$ cat src/rtl/sextium_avalon_fifo_slave_if.sv
// Avalon-MM bus bundle between the Sextium III I/O master and the FIFO slave.
interface sextium_avalon_fifo_slave_if;
  logic [31:0] address;
  logic        read;
  logic [15:0] readdata;
  logic        write;
  logic [15:0] writedata;
  logic        waitrequest;

  modport master (output address, read, write, writedata, input readdata, waitrequest);
  modport slave  (input address, read, write, writedata, output readdata, waitrequest);
endinterface

$ cat src/rtl/sextium_avalon_fifo_slave.sv
// Avalon-MM FIFO slave: RX (stream -> bus) and TX (bus -> stream) FWFT FIFOs with waitrequest stalls.
// Optional status register at STATUS_ADDR when SEXTIUM_FIFO_STATUS_EN is defined.
module sextium_avalon_fifo_slave_fifo #(
  parameter int unsigned DEPTH_LOG2 = 4,
  parameter int unsigned W          = 16
) (
  input  logic                clk,
  input  logic                rst_n,
  input  logic                push,
  input  logic                pop,
  input  logic [W-1:0]        wdata,
  output logic [W-1:0]        head,
  output logic [DEPTH_LOG2:0] count
);
  logic [W-1:0]          mem [2**DEPTH_LOG2];
  logic [DEPTH_LOG2-1:0] wr_ptr, rd_ptr;

  always_ff @(posedge clk)
    if (push) mem[wr_ptr] <= wdata;

  // Caller guarantees no push when full and no pop when empty.
  always_ff @(posedge clk or negedge rst_n) begin
    if (!rst_n) begin
      wr_ptr <= '0;
      rd_ptr <= '0;
      count  <= '0;
    end else begin
      if (push) wr_ptr <= wr_ptr + 1'b1;
      if (pop)  rd_ptr <= rd_ptr + 1'b1;
      case ({push, pop})
        2'b10:   count <= count + 1'b1;
        2'b01:   count <= count - 1'b1;
        default: ;
      endcase
    end
  end

  assign head = mem[rd_ptr];
endmodule

module sextium_avalon_fifo_slave #(
  parameter logic [31:0] READ_FIFO_ADDR  = 32'h200006,
  parameter logic [31:0] WRITE_FIFO_ADDR = 32'h200008,
`ifdef SEXTIUM_FIFO_STATUS_EN
  parameter logic [31:0] STATUS_ADDR     = 32'h20000A,
`endif
  parameter int unsigned DEPTH_LOG2      = 4
) (
  input  logic                       clk,
  input  logic                       reset,
  sextium_avalon_fifo_slave_if.slave bus,
  input  logic [15:0]                in_data,
  input  logic                       in_valid,
  output logic                       in_ready,
  output logic [15:0]                out_data,
  output logic                       out_valid,
  input  logic                       out_ready
);
  localparam int RX = 0;
  localparam int TX = 1;

  logic [1:0]               push, pop, empty, full;
  logic [1:0][15:0]         wdata, head;
  logic [1:0][DEPTH_LOG2:0] count;
  logic                     rd_rx, wr_tx;

  for (genvar i = 0; i < 2; i++) begin : g_fifo
    sextium_avalon_fifo_slave_fifo #(.DEPTH_LOG2(DEPTH_LOG2), .W(16)) u_fifo (
      .clk   (clk),
      .rst_n (reset),
      .push  (push[i]),
      .pop   (pop[i]),
      .wdata (wdata[i]),
      .head  (head[i]),
      .count (count[i])
    );
    assign empty[i] = (count[i] == '0);
    assign full[i]  = count[i][DEPTH_LOG2];
  end

  // A concurrent read beats a write; the write is simply ignored.
  assign rd_rx = bus.read & (bus.address == READ_FIFO_ADDR);
  assign wr_tx = bus.write & ~bus.read & (bus.address == WRITE_FIFO_ADDR);

  assign bus.waitrequest = (rd_rx & empty[RX]) | (wr_tx & full[TX]);

  assign in_ready  = ~full[RX];
  assign push[RX]  = in_valid & ~full[RX];
  assign wdata[RX] = in_data;
  assign pop[RX]   = rd_rx & ~empty[RX];

  assign push[TX]  = wr_tx & ~full[TX];
  assign wdata[TX] = bus.writedata;
  assign out_valid = ~empty[TX];
  assign pop[TX]   = out_valid & out_ready;
  assign out_data  = empty[TX] ? 16'h0000 : head[TX];

`ifdef SEXTIUM_FIFO_STATUS_EN
  logic        st_rd;
  logic [15:0] status;
  assign st_rd  = bus.read & (bus.address == STATUS_ADDR);
  assign status = {8'(count[RX]), 4'b0000, empty[TX], full[RX], ~full[TX], ~empty[RX]};
`endif

  always_comb begin
    bus.readdata = 16'h0000;
    if (pop[RX]) bus.readdata = head[RX];
`ifdef SEXTIUM_FIFO_STATUS_EN
    else if (st_rd) bus.readdata = status;
`endif
  end
endmodule
$ cat src/flat_wrapper.sv
// flat-port wrapper written by rule: the top's interface ports become plain ports
module sextium_avalon_fifo_slave_flat 
#(
  parameter logic [31:0] READ_FIFO_ADDR  = 32'h200006,
  parameter logic [31:0] WRITE_FIFO_ADDR = 32'h200008,

  parameter int unsigned DEPTH_LOG2      = 4
)
  (clk, reset, in_data, in_valid, in_ready, out_data, out_valid, out_ready, bus_address, bus_read, bus_write, bus_writedata, bus_readdata, bus_waitrequest);
  sextium_avalon_fifo_slave_if bus_i ();
  input  logic clk;
  input  logic reset;
  input  logic [15:0] in_data;
  input  logic in_valid;
  output logic in_ready;
  output logic [15:0] out_data;
  output logic out_valid;
  input  logic out_ready;
  input wire logic [$bits(bus_i.address)-1:0] bus_address;
  input wire logic [$bits(bus_i.read)-1:0] bus_read;
  input wire logic [$bits(bus_i.write)-1:0] bus_write;
  input wire logic [$bits(bus_i.writedata)-1:0] bus_writedata;
  output wire logic [$bits(bus_i.readdata)-1:0] bus_readdata;
  output wire logic [$bits(bus_i.waitrequest)-1:0] bus_waitrequest;
  assign bus_i.address = bus_address;
  assign bus_i.read = bus_read;
  assign bus_i.write = bus_write;
  assign bus_i.writedata = bus_writedata;
  assign bus_readdata = bus_i.readdata;
  assign bus_waitrequest = bus_i.waitrequest;
  sextium_avalon_fifo_slave #(.READ_FIFO_ADDR(READ_FIFO_ADDR), .WRITE_FIFO_ADDR(WRITE_FIFO_ADDR), .DEPTH_LOG2(DEPTH_LOG2)) u_core (.clk(clk), .reset(reset), .bus(bus_i), .in_data(in_data), .in_valid(in_valid), .in_ready(in_ready), .out_data(out_data), .out_valid(out_valid), .out_ready(out_ready));
endmodule
$ cat config.mk
export PLATFORM = ihp-sg13g2
export DESIGN_NAME = sextium_avalon_fifo_slave_flat
export DESIGN_NICKNAME = d
export VERILOG_FILES = /design/src/rtl/sextium_avalon_fifo_slave_if.sv /design/src/rtl/sextium_avalon_fifo_slave.sv /design/src/flat_wrapper.sv
export SDC_FILE = /design/constraint.sdc
export NUM_CORES = 1
export LEC_CHECK = 0
export BUFFER_PORTS_ARGS = -buffer_cell sg13g2_buf_2
export CAP_MARGIN = 20
export CORE_MARGIN = 20
export CORE_UTILIZATION = 50
export DETAILED_ROUTE_END_ITERATION = 8
export PLACE_DENSITY = 0.74
export SLEW_MARGIN = 20
export SYNTH_ARGS = -nofsm -noshare
export SYNTH_HDL_FRONTEND = slang
export SYNTH_HIERARCHICAL = 1
export SYNTH_SLANG_ARGS = --single-unit
$ cat constraint.sdc
create_clock -name clk -period 5.35 [get_ports clk]
set_clock_uncertainty 0.1 [all_clocks]
set_input_delay 0.2675 -clock clk [delete_from_list [all_inputs] [get_ports clk]]
set_output_delay 0.2675 -clock clk [all_outputs]
set_load 0.01 [all_outputs]
==> impl_metrics.yaml, run 1 <==
outcome:
  violations: "fanout limit"
  status: "finished with violations"
cts:
  clock-sinks: 538
  cts_setup_buffers: 0
  clk_path_buf_depth: 3
  cts-root-buf: "buf_16"
  clk_latency_ps: 340
  cts_buffers: 85
  htreeDepth: 4
  clkTransAtPathRegs_ps: 30
  cts_tree: "done"
hold_path:
  hold-path-endpoint: "u_core/g_fifo[1].u_fifo/mem[2][5]"
  hold_path_depth: 2
  timing.hold.worst.class: "input pin to flip-flop"
  min_from: "bus_writedata[5]"
power:
  power.share.clock_pct: 29.4
  internal_power_mw: 10.7
  vdd_ir_drop_max_uv: 2270
  power_frac_seq_pct: 53.4
  switchingPower_mw: 2.57
  power_leakage_nw: 2760
  finalPower_mw: 13.3
  comb_power_share_pct: 17.2
  powerDensity_mw_per_mm2: 241
  switching_share_pct: 19.3
sta:
  fin_crit_sh_pct: 54.3
  setup_tns_ps: 0
  slew_violations: 0
  setup_slack_ps: 2450
  fmax_mhz: 344
  rsz0062_at_grt: "false"
  hold-worst-slack_ps: 42.7
  drv_fanout: 1
  final_hold_viol_count: 0
  relSlewSlack_pct: 75.7
  period_needed_ps: 2900
  tightest_slew_ps: 608
  setup_viol_count_final: 0
synth:
  ys_seq_area_share_pct: 55.4
  yosysUniqueCellTypes: 36
  synth-xor-area-share_pct: 0.732
  netlist_area_sq_mm: 0.0476
  synthCells: 1878
  synth.avg_cell_area_sq_um: 25.3
  synth_top_area_cell: "dfrbpq_1"
  netlist_top_cells_area: "dfrbpq_1 (55%), mux2_1 (20%), mux4_1 (7.0%)"
  yosys.area_share.simple_pct: 6.32
  synth_top_area_share_pct: 55.4
  synth.mux.area_fraction_pct: 27.3
  yosys_warnings: 6
  ys_ff_latch: 538
  synth_compound_area_share_pct: 3.41
  synth_comb_area_leader: "multiplexers"
die:
  rows: 80
  tapcell.inserted: 0
  fp.dieW_um: 348
  ios: 105
  die_y_um: 348
  dieArea_sq_mm: 0.121
  core_sq_mm: 0.0932
  start_util_pct: 51.0
worst_setup_path:
  start_kind: "flip-flop"
  critPathKind: "flip-flop to output pin"
  rrSetupSlack_ps: 2900
  cp.arrival_ps: 2540
  r2r-start: "u_core/g_fifo[1].u_fifo/count[4]"
  r2r-end: "u_core/g_fifo[1].u_fifo/mem[11][13]"
  reg2reg_depth: 6
  cp_max_fo: 8
  end_kind: "output pin"
  worstPathRequired_ps: 4980
global_route:
  grt_pass1_vias: 17245
  grt_usage_pct: 9.21
  grt_max_degree: 17
  gr-total-overflow: 0
  grt_pass1_wl_um: 130000
  grt_antenna_before_repair: 1
placement:
  gp_congestion: 0.482
  port_buffers: 104
  dp_hpwl_um: 63100
  preCtsSetupSlack_ps: 2170
detailed_routing:
  wire_per_inst_um: 33.1
  drtIter0Drc: 651
  drt-pass1-iter-count: 5
  drc: 0
  antenna_left: 0
  vias_per_cell: 6.11
  vias: 15988
  totalWireLength_um: 86700
layout:
  multi_input_area_sq_mm: 0.0180
  seq_area_sq_mm: 0.0264
  syn_to_final_growth_pct: 16.2
  layout.nets: 2677
  nFillCells: 4427
  n_antenna_cell: 0
  drive_above_1_share_pct: 9.21
job:
  max_cap_viol_count: 0
## sequential cells by signal (all words and copies together) (netlist names)
register and count:
u_core/g_fifo.u_fifo/rd_ptr 8, u_core/g_fifo.u_fifo/mem 512, u_core/g_fifo.u_fifo/count 10, u_core/g_fifo.u_fifo/wr_ptr 8
## synthesized netlist by cell type, drive strengths merged
| cell | n |
|---|---|
| xor2 | 8 |
| and3 | 16 |
| tiehi | 2 |
| o21ai | 98 |
| buf | 201 |
| or2 | 2 |
| a221oi | 22 |
| nor3 | 35 |
| or3 | 1 |
| a22oi | 14 |
| nand2b | 89 |
| nor2 | 53 |
| nand2 | 45 |
| dfrbpq | 538 |
| inv | 10 |
| nand3 | 29 |
| nor4 | 10 |
| a21oi | 29 |
| xnor2 | 16 |
| and4 | 3 |
| mux4 | 88 |
| nor2b | 26 |
| mux2 | 532 |
| and2 | 7 |
| nand4 | 4 |
## cell type report
type,instances,area share [%]
flip-flops and latches,538,47.7
repair buffers,333,4.91
inverters,10,0.105
tie cells,512,6.72
multi-input cells,1127,32.5
clock buffers,98,8.04
## cell usage in the layout (no fill, tap or decap), types with 22 or more instances in the layout
master    count
nor3_1       27
a21oi_1      29
buf_1       217
mux2_1      532
o21ai_1      98
nor2_1       37
mux4_1       88
nand2b_1     87
tiehi       512
nand3_1      29
buf_16       98
a221oi_1     22
dfrbpq_1    538
nor2b_1      24
buf_2       104
nand2_1      39
## worst max-delay path by stage
| stage | startpoint | end | slack (ps) | depth (start not counted) |
|---|---|---|---|---|
| 2_1_floorplan | bus_address[15] | u_core/g_fifo[1].u_fifo/mem[1][10] | 3410 | 12 |
| 3_3_place_gp | bus_address[15] | u_core/g_fifo[1].u_fifo/mem[11][12] | 2350 | 10 |
| 3_5_place_dp | bus_address[11] | u_core/g_fifo[1].u_fifo/mem[11][13] | 2170 | 10 |
| 4_1_cts | u_core/g_fifo[0].u_fifo/rd_ptr[0] | bus_readdata[5] | 2420 | 11 |
| 5_1_grt | u_core/g_fifo[1].u_fifo/rd_ptr[0] | out_data[11] | 2230 | 11 |
| 6_report | u_core/g_fifo[1].u_fifo/rd_ptr[0] | out_data[11] | 2450 | 11 |
## repair_timing
item / CTS / global route
hold buffers: 8 / 4
endpoints found under the hold margin: 10 / 12
gates resized for setup: 0 / 0
## worst max-delay path, stage by stage, from the launching register on
cell      delay [ps]
dfrbpq_1         290
buf_1            250
buf_1            210
buf_1            190
buf_1            230
buf_1            290
mux4_1           310
and2_1            90
a21oi_1           70
o21ai_1           80
nor2b_1           90
buf_2             90
## through the flow
step	cell area [sq um]	instances	utilization, %
5_1_grt	55300	2618	59.3
6_report	55300	2618	59.3
4_1_cts	55200	2614	59.2
3_5_place_dp	50600	2508	54.3
3_3_place_gp	50600	2508	54.3
2_1_floorplan	51300	2388	-
## logic make-up (layout without fill, tap and decap cells)
group	after synthesis	after routing
compound gates	163	163
xor+xnor	24	24
buf+inv	211	441
flops	538	538
mux	620	620
other cells	2	512
simple gates	320	320
## routing by layer
layer   GRT usage [%]  vias up  wire [um]
Metal1              -     8207          -
Metal2           22.9     7537      47400
Metal3           14.7      240      37700
Metal4          0.128        4       1670
Metal5              0        -          6
## power groups by stage
stage                     Clock (mW)  Sequential (mW)  Combinational (mW)
after floorplan                    0             6.98                1.94
after CTS                       3.94             7.10                2.29
after global routing            4.08             7.17                2.47
final                           3.91             7.10                2.28
after detailed placement           0             7.14                2.26
after global placement             0             7.10                2.23
Power figures use the tool's default switching activity.
==> inputs of run 2 (changes only) <==
==> constraint.sdc (replaced) <==
create_clock -name clk -period 3 [get_ports clk]
set_clock_uncertainty 0.1 [all_clocks]
set_input_delay 0.15 -clock clk [delete_from_list [all_inputs] [get_ports clk]]
set_output_delay 0.15 -clock clk [all_outputs]
set_load 0.01 [all_outputs]
==> run 2 against run 1 <==
Die area unchanged. Sequential share of layout area decreased by 0.40 points. Count of clock-buffer cells in the layout unchanged. Cell area increased by 0.84%. The run still ends with fanout limit unresolved. Wire length increased by 0.61%. Global-route usage increased by 0.088 points. Register-to-register slack got worse by 1900 ps. Setup slack got worse by 1900 ps.
==> impl_metrics.yaml, run 2 (synthesis gave the netlist of run 1 again) <==
outcome:
  status: "finished with violations"
  violations: "fanout limit"
layout:
  seq_area_sq_mm: 0.0264
  layout.nets: 2715
  final_common_cell: "dfrbpq_1"
  nFillCells: 4376
  layoutNonFillerInstCount: 2656
  final_cell_mix: "dfrbpq_1 (538), mux2_1 (532), tiehi (512), buf_1 (224), buf_2 (117)"
  top_regs: "u_core/g_fifo.u_fifo/mem (512), u_core/g_fifo.u_fifo/count (10)"
  largest_register_ffs: 512
  top_register: "u_core/g_fifo.u_fifo/mem"
  drive_above_1_share_pct: 9.56
  n_antenna_cell: 0
  syn_to_final_growth_pct: 17.2
  multi_input_area_sq_mm: 0.0180
sta:
  rsz0062_at_grt: "false"
  fmax_mhz: 409
  fin_crit_sh_pct: 81.5
  slew_violations: 0
  final_hold_viol_count: 0
  drv_fanout: 1
  setup_viol_count_final: 0
  period_needed_ps: 2450
  setup_tns_ps: 0
  tightest_slew_ps: 675
  relSlewSlack_pct: 73.1
detailed_routing:
  drt-pass1-iter-count: 4
  vias: 16133
  antenna_left: 0
  drtIter0Drc: 804
  totalWireLength_um: 87300
  vias_per_cell: 6.07
  wire_per_inst_um: 32.9
  drc: 0
global_route:
  grt_pass1_wl_um: 131000
  grt_max_degree: 17
  gr-total-overflow: 0
  grt_usage_pct: 9.29
  grt_antenna_before_repair: 1
  grt_pass1_vias: 17366
worst_setup_path:
  worstPathRequired_ps: 2750
  start_kind: "flip-flop"
  reg2reg_depth: 6
  slowest_stage: "dfrbpq_1"
  path_buf_inv: 5
  crit_top_cell: "buf_1"
  cp_max_fo: 8
  rrSetupSlack_ps: 1020
  r2r-start: "u_core/g_fifo[0].u_fifo/count[4]"
  r2r-end: "u_core/g_fifo[0].u_fifo/mem[14][14]"
  crit_family: "buffers and inverters"
  end_kind: "output pin"
  cp.arrival_ps: 2200
  critPathKind: "flip-flop to output pin"
  slowest_delay_ps: 310
  crit_chain: "buf_2 > buf_1 > buf_1 > buf_1 > mux4_1 > mux2_1 > nor2_1 > a21oi_1 > nor2b_1 > buf_2"
cts:
  cts_buffers: 85
  clkTransAtPathRegs_ps: 20
  clk_latency_ps: 330
  cts-root-buf: "buf_16"
  clk_path_buf_depth: 3
  htreeDepth: 4
  clock-sinks: 538
  cts_tree: "done"
  cts_setup_buffers: 0
power:
  power_leakage_nw: 2750
  vdd_ir_drop_max_uv: 8960
  powerDensity_mw_per_mm2: 426
die:
  start_util_pct: 51.0
  dieArea_sq_mm: 0.121
  die_y_um: 348
  rows: 80
  fp.dieW_um: 348
  tapcell.inserted: 0
  ios: 105
  core_sq_mm: 0.0932
placement:
  dp_hpwl_um: 64800
  port_buffers: 104
  dp.cells: 2528
  gp_congestion: 0.477
hold_path:
  hold-path-endpoint: "u_core/g_fifo[0].u_fifo/mem[1][1]"
  min_from: "in_data[1]"
  timing.hold.worst.class: "input pin to flip-flop"
  hold_path_depth: 3
job:
  max_cap_viol_count: 0
run 2: cell types whose count changed in the layout (fill, tap and decap cells not counted), sizes merged:
| cell | before | now |
|---|---|---|
| buf | 419 | 439 |
| dlygate4sd3 | 12 | 30 |
run 2: repair_timing:
item	4_1_cts	5_1_grt
gates resized for setup	0	0
endpoints found under the hold margin	93	0
hold buffers	30	0
run 2: worst reg2reg max path, delay by kind of cell (launching register included):
kind	cells	stage delay, ps
flops	1	190
simple gates	4	990
buf+inv	1	360
mux	1	220
run 2: worst max-delay path by stage:
stage,slack (ps),cells after the start,startpoint,to
2_1_floorplan,1180,12,bus_address[15],u_core/g_fifo[1].u_fifo/mem[1][10]
3_3_place_gp,630,11,bus_address[15],u_core/g_fifo[1].u_fifo/mem[10][10]
3_5_place_dp,600,11,bus_address[15],u_core/g_fifo[1].u_fifo/mem[10][2]
4_1_cts,490,10,u_core/g_fifo[1].u_fifo/rd_ptr[2],out_data[5]
5_1_grt,340,10,u_core/g_fifo[1].u_fifo/rd_ptr[2],out_data[5]
6_report,550,10,u_core/g_fifo[1].u_fifo/rd_ptr[2],out_data[5]
run 2: layout make-up:
cell class | instances | area share, %
Sequential cell | 538 | 47.3
Multi-Input combinational cell | 1127 | 32.3
Clock buffer | 98 | 7.98
Tie cell | 512 | 6.67
Timing Repair Buffer | 371 | 5.70
Inverter | 10 | 0.104
run 2: where the power goes:
part	switching, mW	internal, mW
Sequential	0.654	12.0
Combinational	1.72	2.40
Clock	2.22	4.74
run 2: through the flow:
step | utilization (%) | total power, mW | hold slack, ps | worst slack (ps) | area, sq um
floorplan | - | 15.9 | 147 | 1180 | 51300
global placement | 54.5 | 16.6 | 189 | 633 | 50800
detailed placement | 54.5 | 16.8 | 195 | 602 | 50800
CTS | 59.8 | 23.8 | 42.4 | 488 | 55700
global route | 59.8 | 24.5 | 43.2 | 336 | 55700
finish | 59.8 | 23.8 | 88.5 | 554 | 55700
run 2: metal layers:
layer   wire length [um]  vias to the layer above  GRT usage [%]
Metal2             47200                     7554           23.2
Metal3             38100                      293           14.7
Metal5                 0                        -              0
Metal1                 -                     8286              -
Metal4              2000                        0         0.0937
==> inputs of run 3 (changes only) <==
--- a/config.mk
+++ b/config.mk
@@ -10,7 +10,7 @@
 export CORE_MARGIN = 20
 export CORE_UTILIZATION = 50
 export DETAILED_ROUTE_END_ITERATION = 8
-export PLACE_DENSITY = 0.74
+export PLACE_DENSITY = 0.77
 export SLEW_MARGIN = 20
 export SYNTH_ARGS = -nofsm -noshare
 export SYNTH_HDL_FRONTEND = slang
==> constraint.sdc (replaced) <==
create_clock -name clk -period 2 [get_ports clk]
set_clock_uncertainty 0.1 [all_clocks]
set_input_delay 0.1 -clock clk [delete_from_list [all_inputs] [get_ports clk]]
set_output_delay 0.1 -clock clk [all_outputs]
set_load 0.01 [all_outputs]
==> run 3 against run 2 <==
The run still ends with fanout limit unresolved. Cell count grew 1.7%. Critical path depth shrank 2. Sequential cell count is the same. Sequential power grew 50%. Largest power group unchanged.
==> impl_metrics.yaml, run 3 (synthesis gave the netlist of run 1 again) <==
worst_setup_path:
  slowest_delay_ps: 240
  r2r-end: "u_core/g_fifo[0].u_fifo/mem[15][8]"
  critPathCapture: "bus_readdata[4]"
  rrSetupSlack_ps: 180
  critPathKind: "flip-flop to output pin"
  r2r-start: "u_core/g_fifo[0].u_fifo/count[4]"
  end_kind: "output pin"
  crit_top_cell: "buf_2"
  crit_chain: "buf_2 > buf_2 > buf_2 > mux4_1 > o21ai_1 > a21oi_1 > and3_1 > buf_2"
  start_kind: "flip-flop"
  cp_max_fo: 7
  reg2reg_depth: 5
  crit_start: "u_core/g_fifo[0].u_fifo/rd_ptr[1]"
  cp.arrival_ps: 1690
  worstPathRequired_ps: 1800
  slowest_stage: "dfrbpq_1"
layout:
  fin_util_pct: 60.9
  largest_register_ffs: 512
  top_register: "u_core/g_fifo.u_fifo/mem"
  top_regs: "u_core/g_fifo.u_fifo/mem (512), u_core/g_fifo.u_fifo/count (10)"
  final_cell_mix: "dfrbpq_1 (534), mux2_1 (532), tiehi (512), buf_1 (171), buf_2 (166)"
  n_antenna_cell: 0
  layoutNonFillerInstCount: 2700
  nFillCells: 4340
  multi_input_area_sq_mm: 0.0180
  syn_to_final_growth_pct: 19.3
  final_common_cell: "dfrbpq_1"
  layout.nets: 2759
  seq_area_sq_mm: 0.0264
  drive_above_1_share_pct: 13.1
detailed_routing:
  wire_per_inst_um: 32.7
  vias: 16358
  drt-pass1-iter-count: 4
  drc: 0
  vias_per_cell: 6.06
  antenna_left: 0
  totalWireLength_um: 88300
  drtIter0Drc: 775
sta:
  final_hold_viol_count: 0
  rsz0062_at_grt: "true"
  setup_viol_count_final: 0
  relSlewSlack_pct: 85.0
  drv_fanout: 1
  setup_tns_ps: 0
  fmax_mhz: 530
  fin_crit_sh_pct: 94.3
  period_needed_ps: 1890
  slew_violations: 0
  tightest_slew_ps: 376
global_route:
  grt_antenna_before_repair: 1
  grt_pass1_wl_um: 132000
  gr-total-overflow: 0
  grt_max_degree: 17
  grt_pass1_vias: 17577
  grt_usage_pct: 9.33
cts:
  htreeDepth: 4
  cts_tree: "done"
  cts_buffers: 85
  clock-sinks: 538
  cts-root-buf: "buf_16"
  clk_path_buf_depth: 3
  clkTransAtPathRegs_ps: 20
  clk_latency_ps: 330
power:
  power_leakage_nw: 2710
  vdd_ir_drop_max_uv: 9250
  powerDensity_mw_per_mm2: 632
die:
  rows: 80
  core_sq_mm: 0.0932
  fp.dieW_um: 348
  tapcell.inserted: 0
  ios: 105
  die_y_um: 348
  dieArea_sq_mm: 0.121
  start_util_pct: 51.0
placement:
  gp_congestion: 0.481
  dp_hpwl_um: 65200
  port_buffers: 104
  dp.cells: 2566
hold_path:
  timing.hold.worst.class: "input pin to flip-flop"
outcome:
  status: "finished with violations"
  violations: "fanout limit"
job:
  max_cap_viol_count: 0
## run 3: metal layers
layer / GRT usage [%] / vias to the layer above / routed length (um)
Metal1: - / 8391 / -
Metal2: 23.8 / 7646 / 48600
Metal3: 14.3 / 317 / 37300
Metal4: 0.201 / 4 / 2330
Metal5: 0 / - / 33
## run 3: what timing repair did
action / CTS / global route
setup endpoints to repair: 23 / 27
setup buffers: 1 / 3
hold buffers: 32 / 0
resized for setup: 10 / 37
pin swaps: 1 / 9
endpoints found under the hold margin: 143 / 0
## run 3: worst min path at each step
| stage | startpoint | endpoint | slack [ps] | cells past startpoint |
|---|---|---|---|---|
| 2_1_floorplan | reset | u_core/g_fifo[0].u_fifo/count[0] | 100 | 0 |
| 3_3_place_gp | u_core/g_fifo[0].u_fifo/count[3] | u_core/g_fifo[0].u_fifo/count[3] | 190 | 1 |
| 3_5_place_dp | u_core/g_fifo[0].u_fifo/count[4] | u_core/g_fifo[0].u_fifo/count[4] | 190 | 1 |
| 4_1_cts | bus_writedata[3] | u_core/g_fifo[1].u_fifo/mem[9][3] | 20 | 3 |
| 5_1_grt | bus_writedata[3] | u_core/g_fifo[1].u_fifo/mem[0][3] | 30 | 3 |
| 6_report | in_valid | u_core/g_fifo[0].u_fifo/wr_ptr[1] | 60 | 4 |
## run 3: worst max-delay path: cells and delay by family (launching register included)
family                 cells  cell delay, ps
AOI/OAI and AO/OA          2             200
and+or+nand+nor            1             160
muxes                      1             130
buffers and inverters      4             630
DFF                        1             240
## run 3: report_power, final
group | internal (mW) | total (mW) | switching, mW
sequential | 18.0 | 19.0 | 1.02
clock | 7.10 | 10.5 | 3.37
combinational | 3.74 | 6.34 | 2.60
## run 3: per-stage QoR
step	hold WS, ps	worst slack, ps	instance area, sq um	total power, mW
floorplan	97.0	232	51300	23.9
global placement	195	-13.2	51600	25.0
detailed placement	191	-61.4	51600	25.2
CTS	22.6	3.37	56600	35.8
global route	28.6	-8.19	56800	36.9
finish	59.4	113	56800	35.9
## run 3: area by class of cell
class                           instances  area share, %
Sequential cell                       538           46.5
Multi-Input combinational cell       1127           31.7
Clock buffer                           98           7.83
Timing Repair Buffer                  415           7.37
Tie cell                              512           6.55
Inverter                               10          0.106
